<file path="config.mk">
export PLATFORM = asap7
export DESIGN_NAME = pin_entry
export DESIGN_NICKNAME = d
export VERILOG_FILES = /design/src/rtl/atm_pkg.sv /design/src/rtl/pin_shift_reg.sv /design/src/rtl/pin_entry.sv
export SDC_FILE = /design/constraint.sdc
export NUM_CORES = 1
export LEC_CHECK = 0
export BUFFER_PORTS_ARGS = -buffer_cell BUFx2_ASAP7_75t_R
export CORE_ASPECT_RATIO = 1.75
export CORE_MARGIN = 3
export CORE_UTILIZATION = 60
export CORNER = WC
export DETAILED_ROUTE_END_ITERATION = 10
export PLACE_DENSITY = 0.92
export SYNTH_ARGS = -nofsm -noshare
export SYNTH_HDL_FRONTEND = slang
export SYNTH_SLANG_ARGS = --single-unit
</file>
<file path="constraint.sdc">
# times in ps, capacitances in fF
create_clock -name clk -period 690 [get_ports clk]
set_input_delay 34.5 -clock clk [delete_from_list [all_inputs] [get_ports clk]]
set_output_delay 34.5 -clock clk [all_outputs]
set_load 1 [all_outputs]
</file>
<file path="src/rtl/atm_pkg.sv">
// Shared definitions for the PIN keypad front end: key codes, FSM state encoding
// and the shift-register command set.
package atm_pkg;

    localparam logic [3:0] KEY_MAX_DIGIT = 4'h9;
    localparam logic [3:0] KEY_CLR       = 4'hA;
    localparam logic [3:0] KEY_BS        = 4'hB;
    localparam logic [3:0] KEY_ENT       = 4'hC;
    localparam logic [3:0] KEY_CAN       = 4'hD;

    typedef enum logic [2:0] {
        S_IDLE      = 3'd0,
        S_COLLECT   = 3'd1,
        S_SUBMIT    = 3'd2,
        S_WAIT_RES  = 3'd3,
        S_DONE      = 3'd4,
        S_LOCKED    = 3'd5,
        S_IDLE_WAIT = 3'd6
    } state_t;

    typedef enum logic [1:0] {
        SR_NOP  = 2'd0,
        SR_PUSH = 2'd1,
        SR_POP  = 2'd2,
        SR_CLR  = 2'd3
    } sr_op_t;

    function automatic logic is_digit(input logic [3:0] code);
        return (code <= KEY_MAX_DIGIT);
    endfunction

endpackage

</file>
<file path="src/rtl/pin_shift_reg.sv">
// Packed BCD digit store with digit count; executes one push/pop/clear command per cycle.
module pin_shift_reg
    import atm_pkg::*;
#(
    parameter int DIGITS    = 4,
    parameter int PSW_WIDTH = 16
) (
    input  logic                         clk,
    input  logic                         rst,
    input  sr_op_t                       op_i,
    input  logic [3:0]                   digit_i,
    output logic [PSW_WIDTH-1:0]         psw_o,
    output logic [$clog2(DIGITS+1)-1:0]  count_o
);

    localparam int CW = $clog2(DIGITS + 1);

    logic [PSW_WIDTH-1:0] psw_q, psw_d;
    logic [CW-1:0]        count_q, count_d;

    // Next-state decode of the stored word and count
    always_comb begin
        psw_d   = psw_q;
        count_d = count_q;
        case (op_i)
            SR_PUSH: begin
                psw_d   = {psw_q[PSW_WIDTH-5:0], digit_i};
                count_d = count_q + CW'(1);
            end
            SR_POP: begin
                psw_d   = psw_q >> 4;
                count_d = count_q - CW'(1);
            end
            SR_CLR: begin
                psw_d   = '0;
                count_d = '0;
            end
            default: begin
                psw_d   = psw_q;
                count_d = count_q;
            end
        endcase
    end

    // Word and count registers
    always_ff @(posedge clk) begin
        if (rst) begin
            psw_q   <= '0;
            count_q <= '0;
        end else begin
            psw_q   <= psw_d;
            count_q <= count_d;
        end
    end

    assign psw_o   = psw_q;
    assign count_o = count_q;

endmodule

</file>
<file path="src/rtl/pin_entry.sv">
// Keypad PIN collector: packs digits, submits the word, tracks rejections and card lock.
// Optional inactivity timeout in COLLECT is enabled by defining PIN_ENTRY_TIMEOUT_EN.
module pin_entry
    import atm_pkg::*;
#(
    parameter int DIGITS      = 4,
    parameter int PSW_WIDTH   = 16,
    parameter int RETRY_MAX   = 3,
    parameter int TIMEOUT_CYC = 1000
) (
    input  logic                         clk,
    input  logic                         rst,
    input  logic                         card_present,
    input  logic                         key_valid,
    input  logic [3:0]                   key_code,
    input  logic                         psw_ok,
    input  logic                         psw_bad,
    output logic [PSW_WIDTH-1:0]         password_input,
    output logic                         psw_submit,
    output logic [$clog2(DIGITS+1)-1:0]  digit_count,
    output logic                         key_error,
    output logic [1:0]                   attempts,
    output logic                         card_lock,
    output logic                         busy
);

    localparam int            CW         = $clog2(DIGITS + 1);
    localparam logic [CW-1:0] CNT_FULL   = CW'(DIGITS);
    localparam logic [1:0]    RETRY_LAST = 2'(RETRY_MAX - 1);

    if (PSW_WIDTH != 4 * DIGITS) begin : g_bad_width
        $error("pin_entry: PSW_WIDTH must equal 4*DIGITS");
    end
    if (RETRY_MAX < 1 || RETRY_MAX > 3) begin : g_bad_retry
        $error("pin_entry: RETRY_MAX must fit the 2-bit attempts counter");
    end
    if (TIMEOUT_CYC < 1) begin : g_bad_timeout
        $error("pin_entry: TIMEOUT_CYC must be at least 1");
    end

    state_t     state_q, state_d;
    sr_op_t     sr_op_s;
    logic       key_error_q, key_error_d;
    logic       psw_submit_q, psw_submit_d;
    logic [1:0] attempts_q, attempts_d;
    logic       card_lock_q, card_lock_d;
    logic       busy_q, busy_d;
    logic       timeout_s;

    pin_shift_reg #(
        .DIGITS    (DIGITS),
        .PSW_WIDTH (PSW_WIDTH)
    ) u_shift (
        .clk     (clk),
        .rst     (rst),
        .op_i    (sr_op_s),
        .digit_i (key_code),
        .psw_o   (password_input),
        .count_o (digit_count)
    );

`ifdef PIN_ENTRY_TIMEOUT_EN
    localparam int            TW      = $clog2(TIMEOUT_CYC + 1);
    localparam logic [TW-1:0] TO_LAST = TW'(TIMEOUT_CYC - 1);

    logic [TW-1:0] timer_q, timer_d;

    assign timeout_s = (timer_q == TO_LAST);

    // Inactivity counter: restarts on any key or on entry to COLLECT, runs only in COLLECT
    always_comb begin
        if (key_valid) begin
            timer_d = '0;
        end else if (state_d == S_COLLECT && state_q != S_COLLECT) begin
            timer_d = '0;
        end else if (state_q == S_COLLECT && !timeout_s) begin
            timer_d = timer_q + TW'(1);
        end else begin
            timer_d = timer_q;
        end
    end

    // Inactivity counter register
    always_ff @(posedge clk) begin
        if (rst) begin
            timer_q <= '0;
        end else begin
            timer_q <= timer_d;
        end
    end
`else
    assign timeout_s = 1'b0;
`endif

    // FSM next-state and output decode; card removal outranks verdicts, verdicts outrank keys
    always_comb begin
        state_d      = state_q;
        sr_op_s      = SR_NOP;
        key_error_d  = 1'b0;
        psw_submit_d = 1'b0;
        attempts_d   = attempts_q;
        case (state_q)
            S_IDLE: begin
                if (card_present) begin
                    sr_op_s    = SR_CLR;
                    attempts_d = 2'd0;
                    state_d    = S_COLLECT;
                end else begin
                    state_d = S_IDLE;
                end
            end
            S_COLLECT: begin
                if (!card_present) begin
                    sr_op_s    = SR_CLR;
                    attempts_d = 2'd0;
                    state_d    = S_IDLE;
                end else if (key_valid) begin
                    if (is_digit(key_code)) begin
                        if (digit_count < CNT_FULL) begin
                            sr_op_s = SR_PUSH;
                        end else begin
                            key_error_d = 1'b1;
                        end
                    end else begin
                        case (key_code)
                            KEY_CLR: sr_op_s = SR_CLR;
                            KEY_BS: begin
                                if (digit_count != '0) begin
                                    sr_op_s = SR_POP;
                                end else begin
                                    key_error_d = 1'b1;
                                end
                            end
                            KEY_ENT: begin
                                if (digit_count == CNT_FULL) begin
                                    psw_submit_d = 1'b1;
                                    state_d      = S_SUBMIT;
                                end else begin
                                    key_error_d = 1'b1;
                                end
                            end
                            KEY_CAN: state_d = S_IDLE_WAIT;
                            default: key_error_d = 1'b1;
                        endcase
                    end
                end else if (timeout_s) begin
                    key_error_d = 1'b1;
                    sr_op_s     = SR_CLR;
                    state_d     = S_IDLE_WAIT;
                end else begin
                    state_d = S_COLLECT;
                end
            end
            S_SUBMIT: begin
                if (!card_present) begin
                    sr_op_s    = SR_CLR;
                    attempts_d = 2'd0;
                    state_d    = S_IDLE;
                end else begin
                    state_d = S_WAIT_RES;
                end
            end
            S_WAIT_RES: begin
                if (!card_present) begin
                    sr_op_s    = SR_CLR;
                    attempts_d = 2'd0;
                    state_d    = S_IDLE;
                end else if (psw_bad) begin
                    attempts_d = attempts_q + 2'd1;
                    if (attempts_q == RETRY_LAST) begin
                        state_d = S_LOCKED;
                    end else begin
                        sr_op_s = SR_CLR;
                        state_d = S_COLLECT;
                    end
                end else if (psw_ok) begin
                    attempts_d = 2'd0;
                    sr_op_s    = SR_CLR;
                    state_d    = S_DONE;
                end else if (key_valid) begin
                    key_error_d = 1'b1;
                end else begin
                    state_d = S_WAIT_RES;
                end
            end
            S_DONE: begin
                if (!card_present) begin
                    sr_op_s    = SR_CLR;
                    attempts_d = 2'd0;
                    state_d    = S_IDLE;
                end else begin
                    state_d = S_DONE;
                end
            end
            S_LOCKED: state_d = S_LOCKED;
            S_IDLE_WAIT: begin
                if (!card_present) begin
                    state_d = S_IDLE;
                end else begin
                    state_d = S_IDLE_WAIT;
                end
            end
            default: begin
                sr_op_s = SR_CLR;
                state_d = S_IDLE;
            end
        endcase
        busy_d      = (state_d == S_WAIT_RES);
        card_lock_d = (state_d == S_LOCKED);
    end

    // FSM state and registered status outputs
    always_ff @(posedge clk) begin
        if (rst) begin
            state_q      <= S_IDLE;
            key_error_q  <= 1'b0;
            psw_submit_q <= 1'b0;
            attempts_q   <= 2'd0;
            card_lock_q  <= 1'b0;
            busy_q       <= 1'b0;
        end else begin
            state_q      <= state_d;
            key_error_q  <= key_error_d;
            psw_submit_q <= psw_submit_d;
            attempts_q   <= attempts_d;
            card_lock_q  <= card_lock_d;
            busy_q       <= busy_d;
        end
    end

    assign key_error  = key_error_q;
    assign psw_submit = psw_submit_q;
    assign attempts   = attempts_q;
    assign card_lock  = card_lock_q;
    assign busy       = busy_q;

endmodule

</file>
==> results of run 1 <==
[per-layer routing]
layer	global-route usage	routed length [um]	part of all wire
M5	0.0151	28	0.049
M2	0.0713	179	0.31
M4	0.0158	44	0.077
M6	0	0	0
M7	0	0	0
M3	0.105	321	0.56
[area by class of cell]
type                       count  area share
multi-input combinational    123       0.491
inverter                      40      0.0604
clock buffer                   4      0.0114
tap                           62      0.0614
timing repair buffer          40      0.0990
sequential                    28       0.277
[through the flow]
| stage | area [um2] | util |
|---|---|---|
| finish | 29.5 | 0.709 |
| floorplan | 26.3 | - |
| global route | 29.5 | 0.709 |
| CTS | 29.5 | 0.709 |
| global placement | 28.8 | 0.694 |
| detailed placement | 28.8 | 0.694 |
[power by group through the flow]
stage,clock (mW),sequential [mW],combinational [mW]
after floorplan,0,0.0401,0.0109
after global placement,0,0.0403,0.0118
after detailed placement,0,0.0403,0.0119
after CTS,0.0167,0.0387,0.0122
after global routing,0.0177,0.0388,0.0129
final,0.0167,0.0387,0.0123
[registers in the layout, indices dropped and copies added (netlist names)]
name / flops
u_shift.psw_o: 16
state_q: 3
u_shift.count_o: 3
attempts: 2
busy: 1
card_lock: 1
key_error: 1
psw_submit: 1
[worst min path at each step]
| stage | cells past startpoint | start | slack [ps] | to |
|---|---|---|---|---|
| 2_1_floorplan | 2 | key_code[1] | 46 | u_shift.psw_o[1] |
| 6_report | 2 | card_present | 5 | busy |
| 3_5_place_dp | 1 | u_shift.psw_o[5] | 77 | u_shift.psw_o[5] |
| 5_1_grt | 2 | card_present | 0.4 | busy |
| 4_1_cts | 2 | card_present | 4 | busy |
| 3_3_place_gp | 1 | u_shift.psw_o[7] | 76 | u_shift.psw_o[7] |
[cells in the final DEF, fill, tap and decap left out]
cell type,synthesis,layout
AND4x1,1,1
FAx1,1,1
AO221x2,1,1
AOI21x1,3,3
OR3x1,6,6
NAND2x1,3,3
AO22x1,4,4
AND5x1,3,3
DFFHQNx1,28,28
BUFx4f,2,1
OAI22x1,15,15
INVx1,38,38
OR5x1,2,2
OA33x2,1,1
OR4x1,1,1
NOR2x1,5,5
OR4x2,2,2
AO21x1,9,9
NOR3x1,1,1
OA21x2,7,7
AO31x2,1,1
NOR2x2,1,1
NAND3x1,1,1
AND4x2,1,1
XNOR2x2,1,1
OAI21x1,5,5
INVx2,2,2
AO211x2,1,1
OA31x2,1,1
AOI211x1,2,2
AND2x2,11,11
OA211x2,7,7
BUFx2,4,43
AND3x1,13,13
AO32x1,1,1
AOI22x1,12,12
[logic make-up (layout without fill, tap and decap cells)]
| kind of cell | after synthesis | after routing |
|---|---|---|
| compound gates | 70 | 70 |
| buf+inv | 56 | 84 |
| simple gates | 51 | 51 |
| flops | 28 | 28 |
| fa+ha+maj | 1 | 1 |
| xor+xnor | 1 | 1 |
[worst reg2reg max path, stage by stage, from the launching register on]
cell	delay, ps
DFFHQNx1	138
INVx1	60
AND3x1	73
AND2x2	51
AND3x1	45
FAx1	48
AND2x2	47
AO22x1	41
AOI211x1	22
[repair_timing]
action                    CTS  global route
hold endpoints to repair    4             0
hold buffers                4             0
setup buffers               0             0
==> impl_metrics.tcl, run 1 <==
set metrics [dict create \
    rsz0062_at_grt "false" \
    synth-simple-area-share 0.187 \
    relSlewSlack 0.458 \
    io_buffers 34 \
    cts_tree "built" \
    cts_sinks 28 \
    yosys.cell_count.top_type "INVx1" \
    p_sw_uw 18.9 \
    cts_buffer_depth 2 \
    cpPeakStageDelay_ps 138 \
    cts_buffers 3 \
    cp.depth 8 \
    post-route-period-util 0.793 \
    grtUsageTotal 0.0435 \
    critPathKind "reg2reg" \
    slew_viol_final 0 \
    reg2reg_to "u_shift.count_o[2]" \
    fillers 211 \
    clkTransAtPathRegs_ps 73 \
    end_kind "register" \
    finClkSkew_ps 8.65 \
    seq_area_frac_synth 0.310 \
    num_vias 1967 \
    synthFlopType "DFFHQNx1" \
    gp_congestion 0.546 \
    setup_ws_ps 143 \
    status "finished, final reports clean" \
    start_util 0.633 \
    crit_required_ps 745 \
    vias_per_cell 6.62 \
    wire_per_inst_um 1.93 \
    grt_pass1_wl_um 934 \
    antenna_cells 0 \
    cp-startpoint "state_q[0]" \
    overflow 0 \
    drc 0 \
    firstDrtPassIters 2 \
    ff2ff_setup_slack_ps 143 \
    worstPathArrival_ps 602 \
    path_cells "INVx1, AND3x1, AND2x2, AND3x1, FAx1, AND2x2, AO22x1, AOI211x1" \
    synth_comb_area_leader "compound AO/OA/AOI/OAI gates" \
    worstMarginPinSlew_ps 174 \
    dp.cells 289 \
    pre_cts_ws_ps 164 \
    power.share.combinational 0.181 \
    critPathSlowestCell "DFFHQNx1" \
    rows 31 \
    cp_max_fo 11 \
    die_area_um2 162 \
    crit_family "simple AND/OR/NAND/NOR gates" \
    p_int_uw 48.4 \
    ys_async_sr_fraction 0 \
    synth.top_cell.area_share 0.310 \
    power_frac_clock 0.247 \
    die_h_um 14.8 \
    clkLatencyLatePin_ps 77 \
    yosysUniqueCellTypes 41 \
    endpoint "u_shift.count_o[2]" \
    instances_no_fill 297 \
    synthCells 207 \
    min_period_ps 547 \
    drt_first_iter_violations 49 \
    multiInputGateArea_um2 14.5 \
    worst-path-buf-inv 1 \
    synth_area_leaders "DFFHQNx1 31%, OAI22x1 8.3%, AOI22x1 6.6%, INVx1 6.3%, AND3x1 4.3%" \
    drive_gt1_frac 0.345 \
    ioPinCount 35 \
    timing.rr.start "state_q[0]" \
    ys_warn_count 1 \
    p_total_uw 67.7 \
    seqPwrFrac 0.572 \
    area_growth_pct 11.9 \
    synth_area_per_cell_um2 0.127 \
    switching_share 0.279 \
    synth_xor_area_frac 0.00609 \
    synth_compound_area_frac 0.348 \
    ys_ff_latch 28 \
    fin_tns_setup_ps 0 \
    cap_violations 0 \
    synth_common_cells "38 x INVx1, 28 x DFFHQNx1, 15 x OAI22x1" \
    hold_viol 0 \
    cts_resized 0 \
    syn_area_um2 26.3 \
    worstSetupStartpointType "register" \
    leakagePower_nw 357 \
    coreArea_um2 41.6 \
    final_nets 247 \
    syn_nets 218 \
    die_w_um 11.0 \
    ant_nets 0 \
    hold_slack_ps 5.40 \
    max_freq_ghz 1.83 \
    grt_max_degree 16 \
    dpl.hpwl_um 480 \
    cellPowerDensity_nw_per_um2 2300 \
    min_path_type "in2reg" \
    htree_levels 1 \
    root_buffer "BUFx2" \
    synthAdderAreaFrac 0.00775 \
    grt_pass1_vias 1942 \
    wl_um 574 \
    synth_largest_area_cell "DFFHQNx1" \
    final-setup-viol-count 0 \
    final-seq-area_um2 8.16 \
    vdd.ir_drop.worst_mv 1.50 \
    rr_worst_depth 8 \
]
Note: power is estimated with default switching activity, not from simulation.
==> run 2, diff against run 1 <==
--- a/config.mk
+++ b/config.mk
@@ -8,10 +8,10 @@
 export BUFFER_PORTS_ARGS = -buffer_cell BUFx2_ASAP7_75t_R
 export CORE_ASPECT_RATIO = 1.75
 export CORE_MARGIN = 3
-export CORE_UTILIZATION = 60
+export CORE_UTILIZATION = 57
 export CORNER = WC
 export DETAILED_ROUTE_END_ITERATION = 10
-export PLACE_DENSITY = 0.92
+export PLACE_DENSITY = 0.89
 export SYNTH_ARGS = -nofsm -noshare
 export SYNTH_HDL_FRONTEND = slang
 export SYNTH_SLANG_ARGS = --single-unit
==> constraint.sdc (replaced) <==
# times in ps, capacitances in fF
create_clock -name clk -period 555 [get_ports clk]
set_input_delay 27.75 -clock clk [delete_from_list [all_inputs] [get_ports clk]]
set_output_delay 27.75 -clock clk [all_outputs]
set_load 1 [all_outputs]
==> run 2 against run 1 <==
Against the previous run: utilization down 2.6 points; fmax is 7.5% higher; wire length up 1.4%; global-route usage shrank 0.10 points; sequential share of layout area down 0.43 points; design area grew 1.6%; non-clock buffer count grew 7; critical path type unchanged; critical endpoint unchanged.
==> impl_metrics.tcl, run 2 (synthesized netlist as in run 1, its figures left out) <==
set metrics [dict create \
    status "finished, final reports clean" \
    max_freq_ghz 1.96 \
    hold_slack_ps 12.8 \
    cts_tree "built" \
    drt_first_iter_violations 33 \
    crit_required_ps 610 \
    grt_pass1_vias 1950 \
    worstSetupStartpointType "register" \
    grt_pass1_wl_um 925 \
    fin_tns_setup_ps 0 \
    min_path_type "in2reg" \
    grtUsageTotal 0.0424 \
    vias_per_cell 6.61 \
    coreArea_um2 43.9 \
    wire_per_inst_um 1.91 \
    critPathSlowestCell "DFFHQNx1" \
    rsz0062_at_grt "false" \
    critPathKind "reg2reg" \
    firstDrtPassIters 4 \
    largest_register_ffs 16 \
    hold_viol 0 \
    cpPeakStageDelay_ps 156 \
    die_h_um 15.0 \
    clkLatencyLatePin_ps 76 \
    num_vias 2017 \
    overflow 0 \
    slew_viol_final 0 \
    grt_use_m3 0.103 \
    cap_violations 0 \
    dpl.hpwl_um 494 \
    drc 0 \
    worstPathArrival_ps 564 \
    routed-wl-m3_um 334 \
    ant_nets 0 \
    relSlewSlack 0.436 \
    drive_gt1_frac 0.361 \
    vdd.ir_drop.worst_mv 1.64 \
    path_cells "AND3x1, AND2x2, AND3x1, FAx1, AND2x2, AO22x1, AOI211x1" \
    rows 32 \
    cts_buffer_depth 2 \
    root_buffer "BUFx2" \
    layout_common_cells "49 x BUFx2, 38 x INVx1, 28 x DFFHQNx1" \
    dp.cells 296 \
    area_growth_pct 13.7 \
    finClkSkew_ps 7.43 \
    cts_sinks 28 \
    cts_buffers 3 \
    cts_resized 0 \
    grt.m4_usage 0.0163 \
    route.m4.wl_um 44 \
    leakagePower_nw 364 \
    busiest_layer "M3" \
    start_util 0.600 \
    die_w_um 11.1 \
    cp_max_fo 12 \
    final-setup-viol-count 0 \
    cellPowerDensity_nw_per_um2 2720 \
    instances_no_fill 305 \
    clkTransAtPathRegs_ps 69 \
    wl_um 582 \
    gp_congestion 0.564 \
    final_common_cell "BUFx2" \
    use_m2 0.0657 \
    io_buffers 34 \
    grt_max_degree 16 \
    die_area_um2 167 \
    m2_length_um 172 \
    post-route-period-util 0.917 \
    worstMarginPinSlew_ps 180 \
    end_kind "register" \
    ioPinCount 35 \
    post-route-util 0.683 \
    final_nets 254 \
    antenna_cells 0 \
    htree_levels 1 \
    min_period_ps 509 \
]
run 2: changes by cell type in the layout (fill, tap and decap cells not counted):
cell | previous run | this run
BUFx2 | 43 | 49
BUFx3 | 0 | 1
BUFx4f | 1 | 0
run 2: worst max-delay path, delay by kind of cell (launching register included):
family	cells	cell delay [ps]
AND/OR/NAND/NOR	4	220
adder cells (fa/ha/maj)	1	48
flip-flops	1	156
AO/OA/AOI/OAI	2	64
run 2: metal layers:
metal,share of wire,vias to the layer above
M7,0,-
M1,-,797
M5,0.052,0
M4,0.076,40
M6,0,0
M2,0.30,1076
M3,0.57,104
run 2: power by group:
group | internal (mW) | switching (mW)
clock network | 0.00441 | 0.0132
logic | 0.00624 | 0.00929
registers | 0.0474 | 0.000548
run 2: final timing paths:
kind                                       start                 end  slack (ps)  cells after the start
worst max register to register        state_q[1]  u_shift.count_o[2]          46                      7
worst max-delay path                  state_q[1]  u_shift.count_o[2]          46                      7
worst min register to register  u_shift.psw_o[3]    u_shift.psw_o[3]          76                      1
worst min-delay path                 key_code[1]    u_shift.psw_o[1]          13                      4
run 2: final cells by class:
| type | instances | area (um2) |
|---|---|---|
| Timing Repair Buffer | 47 | 3.44 |
| Inverter | 40 | 1.78 |
| Clock buffer | 3 | 0.219 |
| Fill cell | 254 | 13.9 |
| Tap cell | 64 | 1.87 |
| Multi-Input combinational cell | 123 | 14.5 |
| Sequential cell | 28 | 8.16 |
run 2: repair_timing:
item                      CTS  global route
hold buffers                4             2
setup buffers               0             0
hold endpoints to repair    5             2
run 2: metrics by stage:
stage | instance area, um2 | setup WS (ps) | power (mW)
2_1_floorplan | 26.3 | 80.4 | 0.0633
3_3_place_gp | 29.3 | 75.5 | 0.0651
3_5_place_dp | 29.3 | 63.3 | 0.0652
4_1_cts | 29.8 | 50.6 | 0.0812
5_1_grt | 29.9 | 30.7 | 0.0839
6_report | 29.9 | 45.8 | 0.0815
==> run 3, diff against run 2 <==
--- a/config.mk
+++ b/config.mk
@@ -6,12 +6,14 @@
 export NUM_CORES = 1
 export LEC_CHECK = 0
 export BUFFER_PORTS_ARGS = -buffer_cell BUFx2_ASAP7_75t_R
-export CORE_ASPECT_RATIO = 1.75
+export CORE_ASPECT_RATIO = 1.1
 export CORE_MARGIN = 3
-export CORE_UTILIZATION = 57
+export CORE_UTILIZATION = 58
 export CORNER = WC
+export CTS_BUF_LIST = BUFx2_ASAP7_75t_R BUFx4_ASAP7_75t_R BUFx8_ASAP7_75t_R
 export DETAILED_ROUTE_END_ITERATION = 10
-export PLACE_DENSITY = 0.89
+export PLACE_DENSITY = 0.9
+export SKIP_CTS_REPAIR_TIMING = 1
 export SYNTH_ARGS = -nofsm -noshare
 export SYNTH_HDL_FRONTEND = slang
 export SYNTH_SLANG_ARGS = --single-unit
==> run 3 against run 2 <==
Against the previous run: clock power barely moved; sequential power barely moved; largest power group unchanged; critical endpoint unchanged; critical path depth is the same.
==> impl_metrics.tcl, run 3 (synthesized netlist as in run 1, its figures left out) <==
set metrics [dict create \
    status "finished, final reports clean" \
    htree_levels 1 \
    setup_ws_ps 47.5 \
    final_nets 253 \
    vdd.ir_drop.worst_mv 0.966 \
    coreArea_um2 43.0 \
    cts_tree "built" \
    antenna_cells 0 \
    rows 25 \
    relSlewSlack 0.445 \
    cts_buffer_depth 2 \
    worstMarginPinSlew_ps 178 \
    clkLatencyLatePin_ps 75 \
    die_h_um 13.1 \
    drt_first_iter_violations 118 \
    vias_per_cell 6.97 \
    final-setup-viol-count 0 \
    grt_pass1_wl_um 869 \
    max_freq_ghz 1.97 \
    overflow 0 \
    slew_viol_final 0 \
    die_w_um 12.4 \
    fillers 240 \
    rsz0062_at_grt "false" \
    crit_required_ps 609 \
    post-route-util 0.685 \
    p_total_uw 80.8 \
    final_common_cell "BUFx2" \
    largest_register_ffs 16 \
    min_path_type "in2reg" \
    critPathKind "reg2reg" \
    ant_nets 0 \
    end_kind "register" \
    design_area_um2 29.5 \
    io_buffers 34 \
    firstDrtPassIters 4 \
    ioPinCount 35 \
    place_area_um2 28.8 \
    final-seq-area_um2 8.16 \
    root_buffer "BUFx2" \
    num_vias 2022 \
    hold_viol 0 \
    cap_violations 0 \
    start_util 0.612 \
    clkTransAtPathRegs_ps 68 \
    finClkSkew_ps 7.78 \
    leakagePower_nw 363 \
    wire_per_inst_um 1.88 \
    grtUsageTotal 0.0408 \
    wl_um 546 \
    grt_max_degree 16 \
    dpl.hpwl_um 452 \
    drive_gt1_frac 0.358 \
    cts_sinks 28 \
    layout_common_cells "48 x BUFx2, 38 x INVx1, 28 x DFFHQNx1" \
    area_growth_pct 11.9 \
    multiInputGateArea_um2 14.5 \
    worstSetupStartpointType "register" \
    cellPowerDensity_nw_per_um2 2740 \
    worstPathArrival_ps 562 \
    fin_tns_setup_ps 0 \
    pre_cts_ws_ps 64.7 \
    cts_buffers 3 \
    grt_pass1_vias 1809 \
    min_period_ps 508 \
    gp_congestion 0.514 \
    drc 0 \
    die_area_um2 162 \
    cp_max_fo 12 \
    post-route-period-util 0.914 \
    ff2ff_setup_slack_ps 47 \
]
## run 3: changes by cell type in the layout (fill, tap and decap cells not counted)
cell,before,now
BUFx2,49,48
## run 3: per-layer routing
metal	wire length, um	GRT usage	vias to the layer above
M1	-	-	795
M2	202	0.0863	1082
M3	244	0.0780	135
M4	89	0.0261	10
M5	9	0.00761	0
M6	0	0	0
M7	0	0	-
## run 3: worst paths after layout
path / to / startpoint / cells after the start
min reg2reg: u_shift.psw_o[1] / u_shift.psw_o[1] / 1
max reg2reg: u_shift.count_o[2] / state_q[1] / 7
max: u_shift.count_o[2] / state_q[1] / 7
min: u_shift.psw_o[1] / key_code[1] / 4
## run 3: power by group
part	internal [mW]	leakage (nW)	switching, mW	total, mW
sequential	0.0474	70.9	0.000355	0.0478
combinational	0.00616	289	0.00923	0.0157
clock	0.00441	2.83	0.0128	0.0173
total	0.0580	363	0.0224	0.0808
## run 3: per-stage QoR
step / hold WS [ps] / cells
2_1_floorplan: 39.1 / 207
6_report: 14.8 / 290
4_1_cts: -12.0 / 284
5_1_grt: 14.1 / 290
3_5_place_dp: 77.2 / 281
3_3_place_gp: 76.1 / 281
## run 3: area by class of cell
class,count,share of cell area
clock buffer,3,0.00743
multi-input combinational,123,0.491
inverter,40,0.0604
tap,50,0.0495
sequential,28,0.277
timing repair buffer,46,0.114
## run 3: worst max-delay path, stage by stage, from the launching register on
cell      delay [ps]
DFFHQNx1         156
AND3x1            79
AND2x2            49
AND3x1            45
FAx1              47
AND2x2            47
AO22x1            41
AOI211x1          22
